<file path="config.mk">
export PLATFORM = ihp-sg13g2
export DESIGN_NAME = macro_cell_judge
export DESIGN_NICKNAME = d
export VERILOG_FILES = /design/src/rtl/jogo_pkg.sv /design/src/rtl/macro_cell_judge_line_checker.sv /design/src/rtl/macro_cell_judge.sv
export SDC_FILE = /design/constraint.sdc
export NUM_CORES = 1
export LEC_CHECK = 0
export CAP_MARGIN = 20
export CORE_MARGIN = 18
export CORE_UTILIZATION = 51
export CTS_CLUSTER_DIAMETER = 100
export DETAILED_ROUTE_END_ITERATION = 10
export DONT_BUFFER_PORTS = 1
export GPL_TIMING_DRIVEN = 0
export PLACE_DENSITY = 0.74
export SYNTH_ARGS = -nofsm -noshare
export SYNTH_HDL_FRONTEND = slang
export SYNTH_SLANG_ARGS = --single-unit
</file>
<file path="constraint.sdc">
create_clock -name clk -period 1.25 [get_ports clk]
set_input_delay 0.1875 -clock clk [delete_from_list [all_inputs] [get_ports clk]]
set_output_delay 0.1875 -clock clk [all_outputs]
set_load 0.05 [all_outputs]
</file>
<file path="src/rtl/jogo_pkg.sv">
// Shared encodings for the ultimate tic-tac-toe judge: cell/macro states, judge FSM states,
// winning-line masks and the verdict helper.
package jogo_pkg;

   typedef enum logic [1:0] {
      CELL_EMPTY   = 2'b00,
      CELL_P1      = 2'b01,
      CELL_P2      = 2'b10,
      CELL_NEUTRAL = 2'b11
   } cell_e;

   typedef enum logic [1:0] {
      MACRO_PENDING = 2'b00,
      MACRO_P1_WON  = 2'b01,
      MACRO_P2_WON  = 2'b10,
      MACRO_DRAW    = 2'b11
   } macro_e;

   typedef enum logic [2:0] {
      ST_IDLE  = 3'd0,
      ST_READ  = 3'd1,
      ST_DRAIN = 3'd2,
      ST_EVAL  = 3'd3,
      ST_WRITE = 3'd4,
      ST_DONE  = 3'd5
   } state_e;

   localparam int unsigned NUM_CELLS = 9;
   localparam int unsigned NUM_LINES = 8;
   localparam logic [3:0]  ADDR_FIRST = 4'd1;
   localparam logic [3:0]  ADDR_LAST  = 4'd9;

   // Bit k-1 of each mask selects micro cell k (row-major, cell 1 top-left).
   localparam logic [NUM_LINES-1:0][NUM_CELLS-1:0] LINE_MASKS = {
      9'b000_000_111,
      9'b000_111_000,
      9'b111_000_000,
      9'b001_001_001,
      9'b010_010_010,
      9'b100_100_100,
      9'b100_010_001,
      9'b001_010_100
   };

   function automatic macro_e judge(input logic p1_line, input logic p2_line, input logic full);
      if (p1_line && p2_line) return MACRO_DRAW;
      if (p1_line)            return MACRO_P1_WON;
      if (p2_line)            return MACRO_P2_WON;
      if (full)               return MACRO_DRAW;
      return MACRO_PENDING;
   endfunction

endpackage

</file>
<file path="src/rtl/macro_cell_judge_line_checker.sv">
// Combinational scan of a 3x3 micro board: flags a complete line per player and a fully
// occupied board.
module line_checker
   import jogo_pkg::*;
(
   input  logic [NUM_CELLS-1:0][1:0] cells,
   output logic                      p1_line,
   output logic                      p2_line,
   output logic                      full
);

   logic [NUM_CELLS-1:0] w_is_p1;
   logic [NUM_CELLS-1:0] w_is_p2;

   always_comb begin
      w_is_p1 = '0;
      w_is_p2 = '0;
      full    = 1'b1;
      for (int unsigned k = 0; k < NUM_CELLS; k++) begin
         w_is_p1[k] = (cells[k] == CELL_P1);
         w_is_p2[k] = (cells[k] == CELL_P2);
         if (cells[k] == CELL_EMPTY) full = 1'b0;
      end
   end

   always_comb begin
      p1_line = 1'b0;
      p2_line = 1'b0;
      for (int unsigned l = 0; l < NUM_LINES; l++) begin
         if ((w_is_p1 & LINE_MASKS[l]) == LINE_MASKS[l]) p1_line = 1'b1;
         if ((w_is_p2 & LINE_MASKS[l]) == LINE_MASKS[l]) p2_line = 1'b1;
      end
   end

endmodule

</file>
<file path="src/rtl/macro_cell_judge.sv">
// Reads a 9-cell micro board, judges it and writes the verdict to the macro board RAM.
// Optional JUDGE_SKIP_PENDING_EN: skip the WRITE state when the board is still in progress.
module macro_cell_judge
   import jogo_pkg::*;
(
   input  logic       clk,
   input  logic       reset_n,
   input  logic       start,
   input  logic [3:0] macro_addr,
   output logic [3:0] micro_addr,
   input  logic [1:0] micro_data,
   output logic       we,
   output logic [3:0] addr,
   output logic [1:0] data,
   output logic       busy,
   output logic       done,
   output logic [1:0] result
);

   state_e                   r_state;
   state_e                   w_next;
   logic [3:0]               r_cnt;
   logic [3:0]               r_pend;
   logic [3:0]               r_maddr;
   logic [NUM_CELLS-1:0][1:0] r_cells;
   logic [1:0]               r_result;
   logic                     w_p1;
   logic                     w_p2;
   logic                     w_full;
   macro_e                   w_verdict;
   logic                     w_addr_ok;

   line_checker u_line_checker (
      .cells   (r_cells),
      .p1_line (w_p1),
      .p2_line (w_p2),
      .full    (w_full)
   );

   assign w_verdict = judge(w_p1, w_p2, w_full);
   assign w_addr_ok = (r_maddr >= ADDR_FIRST) && (r_maddr <= ADDR_LAST);
   assign result    = r_result;

   always_ff @(posedge clk or negedge reset_n) begin
      if (!reset_n) r_state <= ST_IDLE;
      else          r_state <= w_next;
   end

   always_comb begin
      w_next = r_state;
      unique case (r_state)
         ST_IDLE:  if (start) w_next = ST_READ;
         ST_READ:  if (r_cnt == ADDR_LAST) w_next = ST_DRAIN;
         ST_DRAIN: w_next = ST_EVAL;
`ifdef JUDGE_SKIP_PENDING_EN
         ST_EVAL:  w_next = (w_verdict == MACRO_PENDING) ? ST_DONE : ST_WRITE;
`else
         ST_EVAL:  w_next = ST_WRITE;
`endif
         ST_WRITE: w_next = ST_DONE;
         ST_DONE:  w_next = ST_IDLE;
         default:  w_next = ST_IDLE;
      endcase
   end

   always_comb begin
      micro_addr = '0;
      we         = 1'b0;
      addr       = '0;
      data       = '0;
      busy       = (r_state != ST_IDLE);
      done       = (r_state == ST_DONE);
      if (r_state == ST_READ) micro_addr = r_cnt;
      if (r_state == ST_WRITE) begin
         we   = w_addr_ok;
         addr = r_maddr;
         data = r_result;
      end
   end

   // r_pend holds the address presented last cycle; its RAM data is on micro_data now.
   always_ff @(posedge clk or negedge reset_n) begin
      if (!reset_n) begin
         r_cnt    <= '0;
         r_pend   <= '0;
         r_maddr  <= '0;
         r_cells  <= '0;
         r_result <= '0;
      end else begin
         r_pend <= micro_addr;
         for (int unsigned k = 0; k < NUM_CELLS; k++) begin
            if (r_pend == 4'(k + 1)) r_cells[k] <= micro_data;
         end
         unique case (r_state)
            ST_IDLE: begin
               if (start) begin
                  r_maddr <= macro_addr;
                  r_cnt   <= ADDR_FIRST;
               end
            end
            ST_READ: r_cnt <= (r_cnt == ADDR_LAST) ? '0 : r_cnt + 4'd1;
            ST_EVAL: r_result <= w_verdict;
            default: ;
         endcase
      end
   end

endmodule

</file>
Yosys cells after proc, flatten, opt, wreduce, memory -nomap -nowiden
Index checks and enable logic that the tools add are counted.

word-level totals
  flip-flop bits (word level) = 35
  output and inout bits = 15
  bits of input ports = 9

cells by class
  $lt $le $gt $ge = 2
  reductions and logical operators = 17
  add/subtract/negate cells = 1
  muxes and demuxes = 53
  equal/unequal tests = 51

operators by type and width
  cell                                                                                  count
  3-bit equality test (second input constant)                                           18
  1-bit two-way mux                                                                     36
  2-bit by 1-bit equality test with 1-bit output (second input constant)                9
  2-bit equality test (second input constant)                                           9
  2-bit logical NOT                                                                     9
  2-bit two-way mux                                                                     9
  4-bit by 3-bit equality test with 1-bit output (second input constant)                4
  4-bit two-way mux                                                                     4
  3-bit one-hot mux with 5 select lines                                                 1
  4-bit equality test (second input constant)                                           3
  4-bit by 2-bit equality test with 1-bit output (second input constant)                2
  4-bit one-hot mux with 2 select lines                                                 1
  3-bit by 2-bit equality test with 1-bit output (second input constant)                2
  3-bit two-way mux                                                                     2
  2-bit AND reduction                                                                   3
  4-bit by 1-bit adder with 4-bit output (second input constant)                        1
  4-bit by 1-bit equality test with 1-bit output (second input constant)                1
  4-bit by 1-bit greater-or-equal comparator with 1-bit output (second input constant)  1
  4-bit less-or-equal comparator (second input constant)                                1
  2-bit inequality test (second input constant)                                         2
  3-bit by 1-bit equality test with 1-bit output (second input constant)                1
  3-bit logical NOT                                                                     1
  3-bit nonzero test                                                                    1
  1-bit logical AND                                                                     2
  2-bit nonzero test                                                                    1

Depth between registers and ports, before layout
Gate-level depths: netlist of run 1.

  word-level depth = 22
  mapped depth = 6
  depth with buffers taken out = 6

Modules after synthesis
Synthesis of run 1 repeated with hierarchy kept, for this count alone.

unflattened totals
  cells, all modules = 181
  area total of the unflattened synthesis = 3,287.5 um2

modules (own cells, without submodules)
  module            cells an instance  sequential area each (um2)  times used  area an instance (um2)
  macro_cell_judge  132                1,714.6                     1           2,819.6
  line_checker      49                 0.0                         1           467.9

Least setup slack after synthesis of run 1
OpenSTA, ideal clock, no wires.

  path type = register to register
  start point = register r_state[0]
  end point = register r_pend[1]
  arrival time = 882 ps
  buffers on the path = 0
  stages on the path, launching flop included = 4
  setup slack = 118 ps
  setup time = 250 ps
  data required time = 1,000 ps
  cell sequence = dfrbpq_1 -> nor2b_1 -> nand2_1 -> nor2_1

between the ends
  cells in the longest elaborated chain, start to end = 2

RTL lines
  element                                         RTL line                RTL
  from (decl)                                     macro_cell_judge.sv:20  state_e r_state;
  from (signal assigned)                          macro_cell_judge.sv:46  else r_state <= w_next;
  3-bit by 1-bit equality test with 1-bit output  macro_cell_judge.sv:73  if (r_state == ST_READ) micro_addr = r_cnt;
  4-bit two-way mux                               macro_cell_judge.sv:73
  net micro_addr[1]                               macro_cell_judge.sv:10  output logic [3:0] micro_addr,
  to (signal assigned)                            macro_cell_judge.sv:90  r_pend <= micro_addr;
  to (decl)                                       macro_cell_judge.sv:23  logic [3:0] r_pend;

The timed path passes the listed nets, and every way through them passes these cells.
A chain may end at the register's enable or synchronous reset.

Worst setup path after layout of run 1
  start point = register r_state[0]
  end point = output port micro_addr[0]

between the ends
  cells in the longest elaborated chain, start to end = 2

RTL lines
  element                                         RTL line
  3-bit by 1-bit equality test with 1-bit output  macro_cell_judge.sv:73
  4-bit two-way mux                               macro_cell_judge.sv:73
  to (decl)                                       macro_cell_judge.sv:10

Every way passes these cells.

==> results.md, run 1 <==
- The floorplan step set the die height to 116 um.
- The first routing iteration left 113 violations.
- The startpoint kind of the worst setup timing path is a flip-flop.
- TritonCTS built the clock tree.
- The count of different cell masters after synthesis is 27.
- The flow ran to the end, and the final reports show no timing, DRC or antenna violations.
- The cell with the most instances after synthesis is sg13g2_dfrbpq_1.
- The cell area that synthesis handed to floorplanning was 0.00325 mm^2.
- The register bit total from synthesis is 35.
- Counting every net in the synthesized netlist gives 193.
- On the critical path, the stage with the largest delay is an instance of sg13g2_dfrbpq_2.
- The hold-fix buffer count after cts is 0.
- Averaged over all synthesized cells, the footprint is 17.7 um^2.
- After synthesis, the cell types taking the most area are sg13g2_dfrbpq_1, sg13g2_mux2_1, sg13g2_nor2b_1.
- Power spread over the standard cell area amounts to 1240 mW/mm^2.
- For this run, the slowest stage of the critical path takes 0.22 ns.
- For this run, the register share of the synthesized area comes to 0.528.
- The via count of the first global-routing pass is 1319.
- The critical path goes through nor2b_2 -> and2_2 -> and2_2.
- Dividing the final minimum period by the clock period gives 0.933.
- The number of antenna-violating nets in the routed design is 0.
- The number of max-fanout violations in the final report is 0.
- Fill cells in the final layout number 292.
- The initial antenna violation count is 0.
- Summed over all layers, the routed wires come to 5.44 mm.
- The post-synthesis cell count is 184.
- Of all cell types, the one taking the most synthesized area is sg13g2_dfrbpq_1.
- After detailed routing, the average wire length per cell comes to 26.9 um.
- Derived from the worst setup path, the maximum achievable clock frequency is 857 MHz.
- IR analysis of the VDD net gives a maximum drop of 12.3 mV.
- The clock drives 35 sinks.
- The initial utilization of the core area, before any placement, comes to 0.543.
- The count of warnings emitted by yosys is 1.
- For this floorplan the total number of well-tap instances is 0.
- The kind of critical path is reg2out.
- The number of vias per cell after detailed routing is 6.72.
- For this run, the leading register cell type out of synthesis is sg13g2_dfrbpq_1.
- In the routed design, unresolved DRC markers number 0.
- After detailed placement, the total cell area comes to 0.00326 mm^2.
- The tree is rooted in a sg13g2_buf_4.
- The clock period could shrink to 1.17 ns.
- The maximum fanout along the worst path is 6.
- The post-detailed-placement half-perimeter wirelength is 4.04 mm.
- The max-capacitance violation count is 0.
- The setup slack at placement is -0.0446 ns.
- The pin slew with the least headroom to its limit is 0.331 ns.
- The worst-case headroom to the max-slew limit is 0.868.
- From synthesis to final layout, the design area changed by 7.15%.
- The setup TNS is 0 ns.
- The number of placement rows is 20.
- The area share of the largest cell type after synthesis is 0.528.
- The H-tree was split into 3 levels.
- Ranked by instance count, the synthesized netlist is headed by sg13g2_dfrbpq_1, sg13g2_mux2_1, sg13g2_nand2_1, sg13g2_nor2b_1, sg13g2_o21ai_1.
- The number of endpoints failing setup at the final stage is 0.
- The family of cells with the greatest summed delay on the critical path is simple AND/OR/NAND/NOR gates.
- STA classifies the critical path endpoint as an output pin.
- The core outline area is 0.00599 mm^2.
- The floorplan die width is 116 um.
- The count of input and output buffers is 0.
- The power consumption is 4310 uW.
- The final standard cell area without fillers is 0.00348 mm^2.
- The leakage power of the design is 0.179 uW.
- The first global-routing pass estimated 8.52 mm of wire.
- The antenna cell count is 0.
- Before antenna repair, the detailed router went through 4 iterations.
- Global routing finished with a remaining overflow of 0.
- The critical path contains buffers and inverters numbering 0 combined.
- The count of final max-slew check failures is 0.
- The final clock skew is 0.00581 ns.
- The type of the tightest min-delay check is in2async.
- The required time of the critical path is 1.06 ns.
- Entering global routing, the biggest net connects 36 pins.
- TritonCTS created 9 clock buffers.
- The number of hold-slack violations in the final timing report is 0.
- The placer congestion estimate is 0.496.
- The net count of the finished layout is 208.
- 24 I/O pins were placed.
- The floorplan step defined a die boundary enclosing 0.0134 mm^2.
- Setup repair after global routing left no endpoint under its margin.
- The cell seen most often among critical-path stages is sg13g2_and2_2.
- The clock passes through at most 2 buffers.
- The endpoint arrival time on the critical path is 0.98 ns.
- The later pin in the worst-skew pair is clocked with a latency of 0.23 ns.
- The routed via count is 1357.
- The clock transition time at the flip-flop clock pins of the worst setup and hold paths is 0.04 ns.
- In the final layout, the share of cells above drive strength 1 is 0.139.
- For this run, the total global-route usage over all layers was measured as 0.0582.
- The setup slack after layout is 0.0835 ns.
## cell type report
class	count	area, um^2	share of cell area
buffer	2	14.5	0.00417
clock buffer	9	131	0.0375
clock inverter	5	27.2	0.00782
inverter	14	88.9	0.0255
multi-input combinational	133	1460	0.418
sequential	35	1720	0.493
timing repair buffer	4	45.4	0.0130
## power breakdown
group	total, uW	switching, uW	internal (uW)
Sequential	2540	360	2180
Clock	541	266	275
Combinational	1230	651	576
## routing by layer
metal,GRT usage,part of all wire,wire (um)
Metal4,0,0.033,177
Metal3,0.0932,0.44,2370
Metal5,0,0,0
Metal2,0.146,0.53,2890
## cell usage in the layout, fill, tap and decap left out
| master | synthesis | routed |
|---|---|---|
| sg13g2_a21o_1 | 2 | 2 |
| sg13g2_a21oi_1 | 3 | 3 |
| sg13g2_a221oi_1 | 1 | 1 |
| sg13g2_a22oi_1 | 9 | 9 |
| sg13g2_and2_1 | 11 | 5 |
| sg13g2_and2_2 | 0 | 6 |
| sg13g2_and3_2 | 0 | 1 |
| sg13g2_buf_1 | 2 | 5 |
| sg13g2_buf_4 | 0 | 9 |
| sg13g2_buf_8 | 0 | 1 |
| sg13g2_dfrbpq_1 | 35 | 33 |
| sg13g2_dfrbpq_2 | 0 | 2 |
| sg13g2_inv_1 | 13 | 18 |
| sg13g2_inv_8 | 1 | 1 |
| sg13g2_mux2_1 | 19 | 19 |
| sg13g2_nand2_1 | 15 | 14 |
| sg13g2_nand2_2 | 1 | 2 |
| sg13g2_nand2b_1 | 3 | 3 |
| sg13g2_nand3_1 | 6 | 6 |
| sg13g2_nand3b_1 | 4 | 4 |
| sg13g2_nand4_1 | 3 | 3 |
| sg13g2_nor2_1 | 9 | 7 |
| sg13g2_nor2_2 | 0 | 2 |
| sg13g2_nor2b_1 | 15 | 14 |
| sg13g2_nor2b_2 | 0 | 1 |
| sg13g2_nor3_1 | 8 | 8 |
| sg13g2_nor3_2 | 2 | 2 |
| sg13g2_nor4_1 | 2 | 2 |
| sg13g2_nor4_2 | 1 | 1 |
| sg13g2_o21ai_1 | 14 | 14 |
| sg13g2_or2_1 | 2 | 2 |
| sg13g2_or4_1 | 1 | 1 |
| sg13g2_xnor2_1 | 1 | 1 |
## metrics by stage
stage | instances | hold WS, ns | utilization
6_report | 202 | 0.0602 | 0.582
5_1_grt | 202 | 0.0468 | 0.582
3_3_place_gp | 184 | 0.297 | 0.543
3_5_place_dp | 186 | 0.299 | 0.545
2_1_floorplan | 184 | 0.285 | -
4_1_cts | 201 | 0.0649 | 0.578
## worst reg2reg max path, delay by kind of cell, from the launching register on
family           cells  stage delay, ns
AO/OA/AOI/OAI        1            0.13
AND/OR/NAND/NOR      3            0.55
flip-flops           1            0.26
## flip-flops by register name, indices dropped and copies added, names as in the netlist
register	flops
r_state	3
r_cnt	4
result	2
r_maddr	4
r_pend	4
r_cells	18
## path summary, 6_finish.rpt
check / start / slack [ns] / cells past startpoint / endpoint
setup reg to reg: r_state[1]$_DFFE_PN0P_ / 0.18 / 4 / result[1]$_DFFE_PN0P_
min in group clk: start / 0.08 / 2 / r_state[0]$_DFFE_PN0P_
hold reg to reg: r_state[2]$_DFFE_PN0P_ / 0.34 / 1 / r_state[1]$_DFFE_PN0P_
setup / recovery: r_state[0]$_DFFE_PN0P_ / 0.08 / 3 / micro_addr[0]
hold / removal: reset_n / 0.06 / 0 / r_cnt[0]$_DFFE_PN0P_
max in group asynchronous: reset_n / 1.16 / 0 / r_cells[15]$_DFFE_PN0P_
## timing repair
action	in CTS	in global routing
setup endpoints to repair	13	11
cloned	0	0
resized for setup	7	6
setup buffers	1	1
pin swaps	4	0
## logic make-up after synthesis
| kind of cell | after synthesis | synth area share |
|---|---|---|
| simple gates | 84 | 0.240 |
| flops | 35 | 0.528 |
| compound gates | 29 | 0.0898 |
| mux | 19 | 0.106 |
| buf+inv | 16 | 0.0318 |
| xor+xnor | 1 | 0.00447 |
Power figures use the tool's default switching activity.
==> run 2: changes to the inputs <==
==> constraint.sdc (replaced) <==
create_clock -name clk -period 1.25 [get_ports clk]
set_input_delay 0.0625 -clock clk [delete_from_list [all_inputs] [get_ports clk]]
set_output_delay 0.0625 -clock clk [all_outputs]
set_load 0.05 [all_outputs]
==> run 2 against run 1 <==
  * Flip-flop and latch count unchanged
  * Hold slack got worse by 0.051 ns
  * Combinational power about the same
  * Global-route usage increased by 0.12 points
  * Power increased by 0.27%
  * Final area increased by 2.7%
  * Sequential share of layout area decreased by 1.4 points
  * Critical endpoint is now micro_addr[3]
  * Largest power group unchanged
==> results.md, run 2 (synthesized netlist as in run 1, its figures left out) <==
- The H-tree depth is 3 (unchanged).
- The global routing usage summed across all routing layers was 0.0594 (+0.00120).
- The number of instances on the worst hold path is 2.
- The maximum resistive drop on vdd is 8.94 mV (-28%).
- From synthesis to final layout, the design area changed by 9.99%.
- The first-pass iteration count of the detailed router came to 4 (unchanged).
- The setup slack after layout is 0.0969 ns (+0.0134 ns).
- The required time of the critical path is 1.19 ns (+0.13 ns).
- The floorplan die width came to 116 um (unchanged).
- The share of the cycle needed by the critical path after routing was 0.922 (-0.0107).
- The core outline area is 0.00599 mm^2 (unchanged).
- The switching fraction of total power is 0.302 (+0.00579).
- The iteration-0 DRC count of the detailed router is 126 (+12%).
- The depth of the most critical reg-to-reg path came to 5 (+1).
- CTS placed an instance of sg13g2_buf_4 at the clock tree root.
- The path with the worst hold slack has its endpoint at r_cnt[0]$_DFFE_PN0P_.
- The worst setup slack for register-to-register paths came to 0.12 ns (-0.06 ns).
- The top-level I/O count is 24 (unchanged).
- The initial antenna violation count is 0 (unchanged).
- The family of cells with the greatest summed delay on the critical path is simple AND/OR/NAND/NOR gates.
- The register with the most flip-flops in the final layout is r_cells.
- The power density over cell area is 1210 mW/mm^2 (-2.3%).
- The startpoint of the most critical register-to-register path is r_state[0]$_DFFE_PN0P_.
- The global-route wire length before repair came to 8.72 mm (+2.4%).
- The insertion delay of the later-clocked pin in the worst-skew pair was 0.23 ns (about the same).
- The placer congestion estimate was 0.496 (unchanged).
- The number of antenna-violating nets in the routed design is 0 (unchanged).
- The sum of routed wire length over all layers was 5.77 mm (+6.2%).
- The final non-filler cell total is 211 (+4.5%).
- The number of buffers inserted during clock tree synthesis is 9 (unchanged).
- The count of input and output buffers is 0 (unchanged).
- The count of final max-slew check failures is 0 (unchanged).
- The maximum cell stage delay along the critical path is 0.26 ns (+0.04 ns).
- Traced cell by cell, the critical path runs through nor2b_2 -> and2_1 -> and2_1.
- The max-capacitance violation count is 0 (unchanged).
- The portion of total power attributed to combinational logic was 0.286 (about the same).
- The number of max-fanout violations in the final report is 0 (unchanged).
- The setup slack at placement came to -0.0446 ns (unchanged).
- TritonCTS built the clock tree.
- The number of vias per cell after detailed routing is 6.65 (-0.95%).
- The kind of critical path is reg2out.
- The commonest non-fill, non-tap cell in the layout is sg13g2_dfrbpq_1.
- The number of buffer and inverter instances along the worst setup path was 0 (unchanged).
- The antenna cell count was 0 (unchanged).
- The ratio of cells with drive above 1 in the final layout is 0.0995 (-0.0391).
- The portion of total power attributed to sequential cells came to 0.587 (-0.002).
- The count of nets after finishing is 217 (+4.3%).
- The maximum fanout along the worst path was 6 (unchanged).
- The min-delay analysis places its worst path in the category in2reg.
- The destination of the worst register-to-register timing path is r_cnt[1]$_DFFE_PN0P_.
- The leakage power of the design was 0.173 uW (-3.7%).
- The time the final worst path needs with I/O delays and setup is 1.15 ns (-0.0134 ns).
- The count of clock tree sinks was 35 (unchanged).
- The y dimension of the die is 116 um (unchanged).
- The detail-routed net length per standard cell came to 27.4 um (+1.7%).
- The number of tapcells came to 0 (unchanged).
- The number of endpoints failing setup at the final stage is 0 (unchanged).
- The worst setup path is launched from a flip-flop.
- The cell internal power dissipation was 3010 uW (-0.55%).
- The pin count of the biggest net entering global routing is 36 (unchanged).
- In the layout the commonest cells are sg13g2_dfrbpq_1, sg13g2_mux2_1, sg13g2_inv_1.
- The routed via count is 1404 (+3.5%).
- The area of the die was 0.0134 mm^2 (unchanged).
- The initial cell density of the core was 0.543 (unchanged).
- The number of hold-slack violations in the final timing report is 0 (unchanged).
- The maximum clock frequency came to 867 MHz (+1.2%).
- The run finished with clean final reports.
- The final clock skew came to 0.00570 ns (-0.000110 ns).
- The power share of the clock group is 0.127 (about the same).
- The total overflow reported by the global router was 0 (unchanged).
- The worst hold path begins at start.
- The number of cells in the design after placement is 186 (unchanged).
- The via count of the first global-routing pass is 1360 (+3.1%).
- The slowest cell on the critical path is sg13g2_dfrbpq_1.
- The worst-case headroom to the max-slew limit came to 0.862 (-0.00654).
- The buffer depth of the longest clock path was 2 (unchanged).
- The endpoint arrival time on the critical path was 1.09 ns (+0.11 ns).
- The flip-flop count of the largest register after layout was 18 (unchanged).
- The pin slew with the least headroom to its limit is 0.347 ns (+0.0164 ns).
- The switching power is 1300 uW (+2.2%).
- The number of placement rows was 20 (unchanged).
- The cell seen most often among critical-path stages is sg13g2_and2_1.
- The post-layout utilization of the core was 0.597 (+0.0155).
- STA classifies the critical path endpoint as an output pin.
- The clock transition time at the flip-flop clock pins of the worst setup and hold paths came to 0.04 ns (about the same).
- The post-detailed-placement half-perimeter wirelength is 4.04 mm (unchanged).
- The remaining design rule violation count is 0 (unchanged).
==> run 2: cell count changes in the layout (fill, tap and decap cells not counted) <==
cell and change:
sg13g2_and2_1 +4, sg13g2_buf_8 -1, sg13g2_and2_2 -4, sg13g2_buf_1 +4
sg13g2_dlygate4sd3_1 +6, sg13g2_dfrbpq_1 +2, sg13g2_dfrbpq_2 -2
==> run 2: cell type report <==
class	count	area (um^2)
Sequential cell	35	1710
Clock buffer	9	131
Inverter	14	88.9
Multi-Input combinational cell	133	1450
Fill cell	298	2410
Timing Repair Buffer	13	149
Buffer	2	14.5
Clock inverter	5	27.2
==> run 2: worst reg2reg max path, stage by stage, from the launching register on <==
cell             delay [ns]
sg13g2_dfrbpq_1        0.26
sg13g2_nor2b_2         0.19
sg13g2_and2_1          0.17
sg13g2_and2_2          0.22
sg13g2_nand3b_1        0.11
sg13g2_o21ai_1         0.06
==> run 2: repair_timing <==
item / 4_1_cts / 5_1_grt
setup buffers: 0 / 0
pin swaps: 0 / 1
hold buffers: 6 / 0
gates resized for setup: 0 / 7
setup endpoints to repair: 4 / 9
endpoints found under the hold margin: 40 / 0
==> run 2: stage by stage <==
step | cell area, um^2 | total power, uW | setup TNS [ns] | hold WS [ns]
3_3_place_gp | 3250 | 3640 | -0.00855 | 0.172
4_1_cts | 3520 | 4280 | -0.297 | 0.00144
2_1_floorplan | 3250 | 3450 | 0 | 0.160
5_1_grt | 3570 | 4550 | -0.00826 | 0.00998
3_5_place_dp | 3260 | 3710 | -0.0871 | 0.174
6_report | 3570 | 4320 | 0 | 0.00966
==> run 2: worst max-delay path by stage <==
stage	from	to	slack [ns]	depth (start not counted)
6_report	r_state[0]$_DFFE_PN0P_	micro_addr[3]	0.1	3
5_1_grt	r_state[0]$_DFFE_PN0P_	micro_addr[3]	-0.008	3
4_1_cts	r_state[0]$_DFFE_PN0P_	micro_addr[2]	-0.09	3
3_5_place_dp	r_state[0]$_DFFE_PN0P_	r_pend[2]$_DFF_PN0_	-0.04	3
3_3_place_gp	r_state[0]$_DFFE_PN0P_	r_pend[1]$_DFF_PN0_	-0.005	3
2_1_floorplan	r_state[0]$_DFFE_PN0P_	r_pend[1]$_DFF_PN0_	0.12	3
==> run 2: per-layer routing <==
metal   track usage  routed length, um  vias to the layer above  share of wire
Metal2        0.150               3080                      640           0.53
Metal3       0.0945               2510                       45           0.43
Metal1            -                  -                      719              -
Metal4            0                181                        0          0.031
Metal5            0                  0                        -              0
==> run 2: power groups by stage <==
stage	Sequential [uW]	Combinational, uW	Clock, uW
global placement	2520	1130	0
floorplan	2450	1000	0
global route	2600	1350	596
detailed placement	2550	1160	0
finish	2540	1240	547
CTS	2530	1190	556
==> run 3: changes to the inputs <==
Settings changed: CELL_PAD_IN_SITES_DETAIL_PLACEMENT set to 1, CELL_PAD_IN_SITES_GLOBAL_PLACEMENT set to 2, CORE_UTILIZATION 51 to 42, PLACE_DENSITY 0.74 to 0.86.
==> run 3 against run 2 <==
  * Sequential power is essentially flat
  * Clock power grew 0.9%
  * Sequential share of layout area shrank 0.073 points
  * Critical path type unchanged
  * Critical endpoint unchanged
  * Final area increased by 0.15%
  * Non-clock buffer count rose by 1
  * Die area is 15% higher
  * Register-to-register slack improved by 0.03 ns
  * Count of clock-buffer cells in the layout is the same
  * Setup slack gained 0.010 ns
  * Final cell count is 0.47% higher
  * Hold slack improved by 0.047 ns
  * Flip-flop and latch count did not move
==> results.md, run 3 (synthesized netlist as in run 1, its figures left out) <==
- The flow ran to the end, and the final reports show no timing, DRC or antenna violations.
- The portion of total power attributed to sequential cells is 0.583 (-0.004).
- The number of antenna-violating nets in the routed design is 0 (unchanged).
- The count of clock tree sinks was 35 (unchanged).
- More flip-flops sit in one register than any other, and that register is r_cells.
- The core outline area is 0.00760 mm^2 (+27%).
- The flip-flop count of the largest register after layout is 18 (unchanged).
- The post-CTS repair timing setup buffer count is 0 (unchanged).
- The number of placement rows was 23 (+15%).
- The maximum resistive drop on vdd is 8.66 mV (-3.0%).
- The number of hold-slack violations in the final timing report is 0 (unchanged).
- The power share of the clock group is 0.127 (about the same).
- The top-level I/O count is 24 (unchanged).
- The setup slack at placement is -0.0577 ns (-0.0131 ns).
- STA classifies the critical path endpoint as an output pin.
- The number of buffers inserted during clock tree synthesis is 9 (unchanged).
- The iteration-0 DRC count of the detailed router came to 90 (-29%).
- The post-layout utilization of the core is 0.471 (-0.126).
- The cell seen most often among critical-path stages is sg13g2_and2_1.
- The type of the tightest min-delay check is in2reg.
- The pin slew with the least headroom to its limit is 0.306 ns (-0.0414 ns).
- The slowest cell on the critical path is sg13g2_dfrbpq_1.
- The H-tree depth is 3 (unchanged).
- The family of cells with the greatest summed delay on the critical path is simple AND/OR/NAND/NOR gates.
- The total placed instance area is 0.00326 mm^2 (unchanged).
- The ratio of cells with drive above 1 in the final layout was 0.0943 (-0.00519).
- The count of input and output buffers is 0 (unchanged).
- The maximum fanout along the worst path is 6 (unchanged).
- The global routing usage summed across all routing layers is 0.0569 (-0.00251).
- The number of tapcells was 0 (unchanged).
- The global-route wire length before repair is 9.65 mm (+11%).
- TritonCTS built the clock tree.
- The area of the die is 0.0154 mm^2 (+15%).
- The sum of routed wire length over all layers is 6.13 mm (+6.2%).
- The max-capacitance violation count is 0 (unchanged).
- The buffer depth of the longest clock path is 2 (unchanged).
- The detail-routed net length per standard cell is 28.9 um (+5.7%).
- The initial antenna violation count is 0 (unchanged).
- The switching power is 1330 uW (+2.0%).
- The cell internal power dissipation is 3010 uW (unchanged).
- The power consumption is 4350 uW (+0.61%).
- The count of nets after finishing is 218 (+0.46%).
- The final clock skew is 0.00461 ns (-0.00109 ns).
- The clock tree root buffer cell is sg13g2_buf_4.
- The maximum cell stage delay along the critical path was 0.26 ns (about the same).
- The required time of the critical path is 1.19 ns (about the same).
- The clock transition time at the flip-flop clock pins of the worst setup and hold paths came to 0.04 ns (about the same).
- The number of endpoints failing setup at the final stage came to 0 (unchanged).
- The via count of the first global-routing pass is 1446 (+6.3%).
- The switching fraction of total power is 0.306 (+0.00420).
- The post-detailed-placement half-perimeter wirelength is 4.52 mm (+12%).
- The number of max-fanout violations in the final report is 0 (unchanged).
- The kind of critical path is reg2out.
- The final standard cell area without fillers is 0.00358 mm^2 (+0.15%).
- The leakage power of the design is 0.248 uW (+44%).
- The number of vias per cell after detailed routing is 6.69 (+0.59%).
- The insertion delay of the later-clocked pin in the worst-skew pair came to 0.22 ns (about the same).
- The placer congestion estimate is 0.479 (-3.3%).
- The remaining design rule violation count is 0 (unchanged).
- The portion of total power attributed to combinational logic is 0.290 (+0.004).
- The power density over cell area came to 1210 mW/mm^2 (+0.46%).
- Setup repair after global routing left no endpoint under its margin.
- The commonest non-fill, non-tap cell in the layout is sg13g2_dfrbpq_1.
- The total overflow reported by the global router is 0 (unchanged).
- Compared with the post-synthesis result, the final layout area differs by 10.2%.
- The initial cell density of the core is 0.428 (-0.115).
- The setup slack after layout is 0.107 ns (+0.00999 ns).
- Walking the worst path, the cells encountered are nor2b_2 -> and2_1 -> and2_1.
- Leaving out fill and tap cells, the most frequent cells in the layout are sg13g2_dfrbpq_1, sg13g2_mux2_1, sg13g2_inv_1.
- The time the final worst path needs with I/O delays and setup was 1.14 ns (-0.00999 ns).
- The maximum clock frequency is 875 MHz (+0.87%).
- The endpoint arrival time on the critical path was 1.08 ns (about the same).
- The share of the cycle needed by the critical path after routing was 0.915 (-0.00800).
- The antenna cell count is 0 (unchanged).
- The y dimension of the die is 124 um (+7.0%).
- The floorplan die width is 124 um (+7.0%).
- The pin count of the biggest net entering global routing came to 36 (unchanged).
- The worst-case headroom to the max-slew limit is 0.878 (+0.0165).
- The routed via count came to 1419 (+1.1%).
- The count of final max-slew check failures was 0 (unchanged).
- The first-pass iteration count of the detailed router is 4 (unchanged).
- STA classifies the critical path startpoint as a flip-flop.
- The number of buffer and inverter instances along the worst setup path is 0 (unchanged).
-- run 3: cell count changes in the layout (fill, tap and decap cells not counted) --
| cell | before | now |
|---|---|---|
| sg13g2_and2_1 | 9 | 10 |
| sg13g2_and2_2 | 2 | 1 |
| sg13g2_buf_1 | 9 | 10 |
-- run 3: power groups by stage --
stage	Combinational [uW]	Sequential [uW]	Clock, uW
floorplan	1000	2450	0
global placement	1150	2520	0
detailed placement	1200	2550	0
CTS	1240	2540	562
global route	1390	2590	615
finish	1260	2530	552
-- run 3: stage by stage --
step / hold slack [ns] / instances / TNS [ns]
detailed placement: 0.177 / 186 / -0.112
finish: 0.0566 / 212 / 0
floorplan: 0.160 / 184 / 0
global placement: 0.174 / 184 / -0.0485
CTS: 0.0459 / 206 / -0.357
global route: 0.0362 / 212 / 0
-- run 3: worst paths after layout --
path,start,end,slack (ns),cells after the start
setup / recovery,r_state[0]$_DFFE_PN0P_,micro_addr[3],0.11,3
hold / removal,micro_data[1],r_cells[11]$_DFFE_PN0P_,0.06,2
setup reg to reg,r_state[0]$_DFFE_PN0P_,r_cnt[1]$_DFFE_PN0P_,0.15,5
hold reg to reg,r_maddr[0]$_DFFE_PN0P_,r_maddr[0]$_DFFE_PN0P_,0.34,1
max in group asynchronous,reset_n,r_pend[1]$_DFF_PN0_,0.20,4
min in group asynchronous,reset_n,r_cells[16]$_DFFE_PN0P_,0.47,2
-- run 3: routing by layer --
metal | up-vias | routed length, um | global-route usage
Metal2 | 666 | 3800 | 0.173
Metal3 | 27 | 2200 | 0.0677
Metal1 | 726 | - | -
Metal4 | 0 | 133 | 0.000915
Metal5 | - | 0 | 0
-- run 3: timing repair --
item                                    CTS  global route
resized for setup                         0             6
hold endpoints to repair                 41             0
endpoints found under the setup margin    4             8
pin swaps                                 0             2
hold buffers                              6             0
-- run 3: worst register-to-register path, stage by stage (launching register included) --
cell and delay (ns):
sg13g2_dfrbpq_1 0.26, sg13g2_nor2b_2 0.18, sg13g2_and2_1 0.16, sg13g2_and2_2 0.22
sg13g2_nand3b_1 0.11, sg13g2_o21ai_1 0.05
-- run 3: layout make-up --
cell class / count / area [um^2]
Fill cell: 514 / 4020
Sequential cell: 35 / 1710
Multi-Input combinational cell: 133 / 1450
Timing Repair Buffer: 14 / 156
Clock buffer: 9 / 131
Inverter: 14 / 88.9
Clock inverter: 5 / 27.2
Buffer: 2 / 14.5
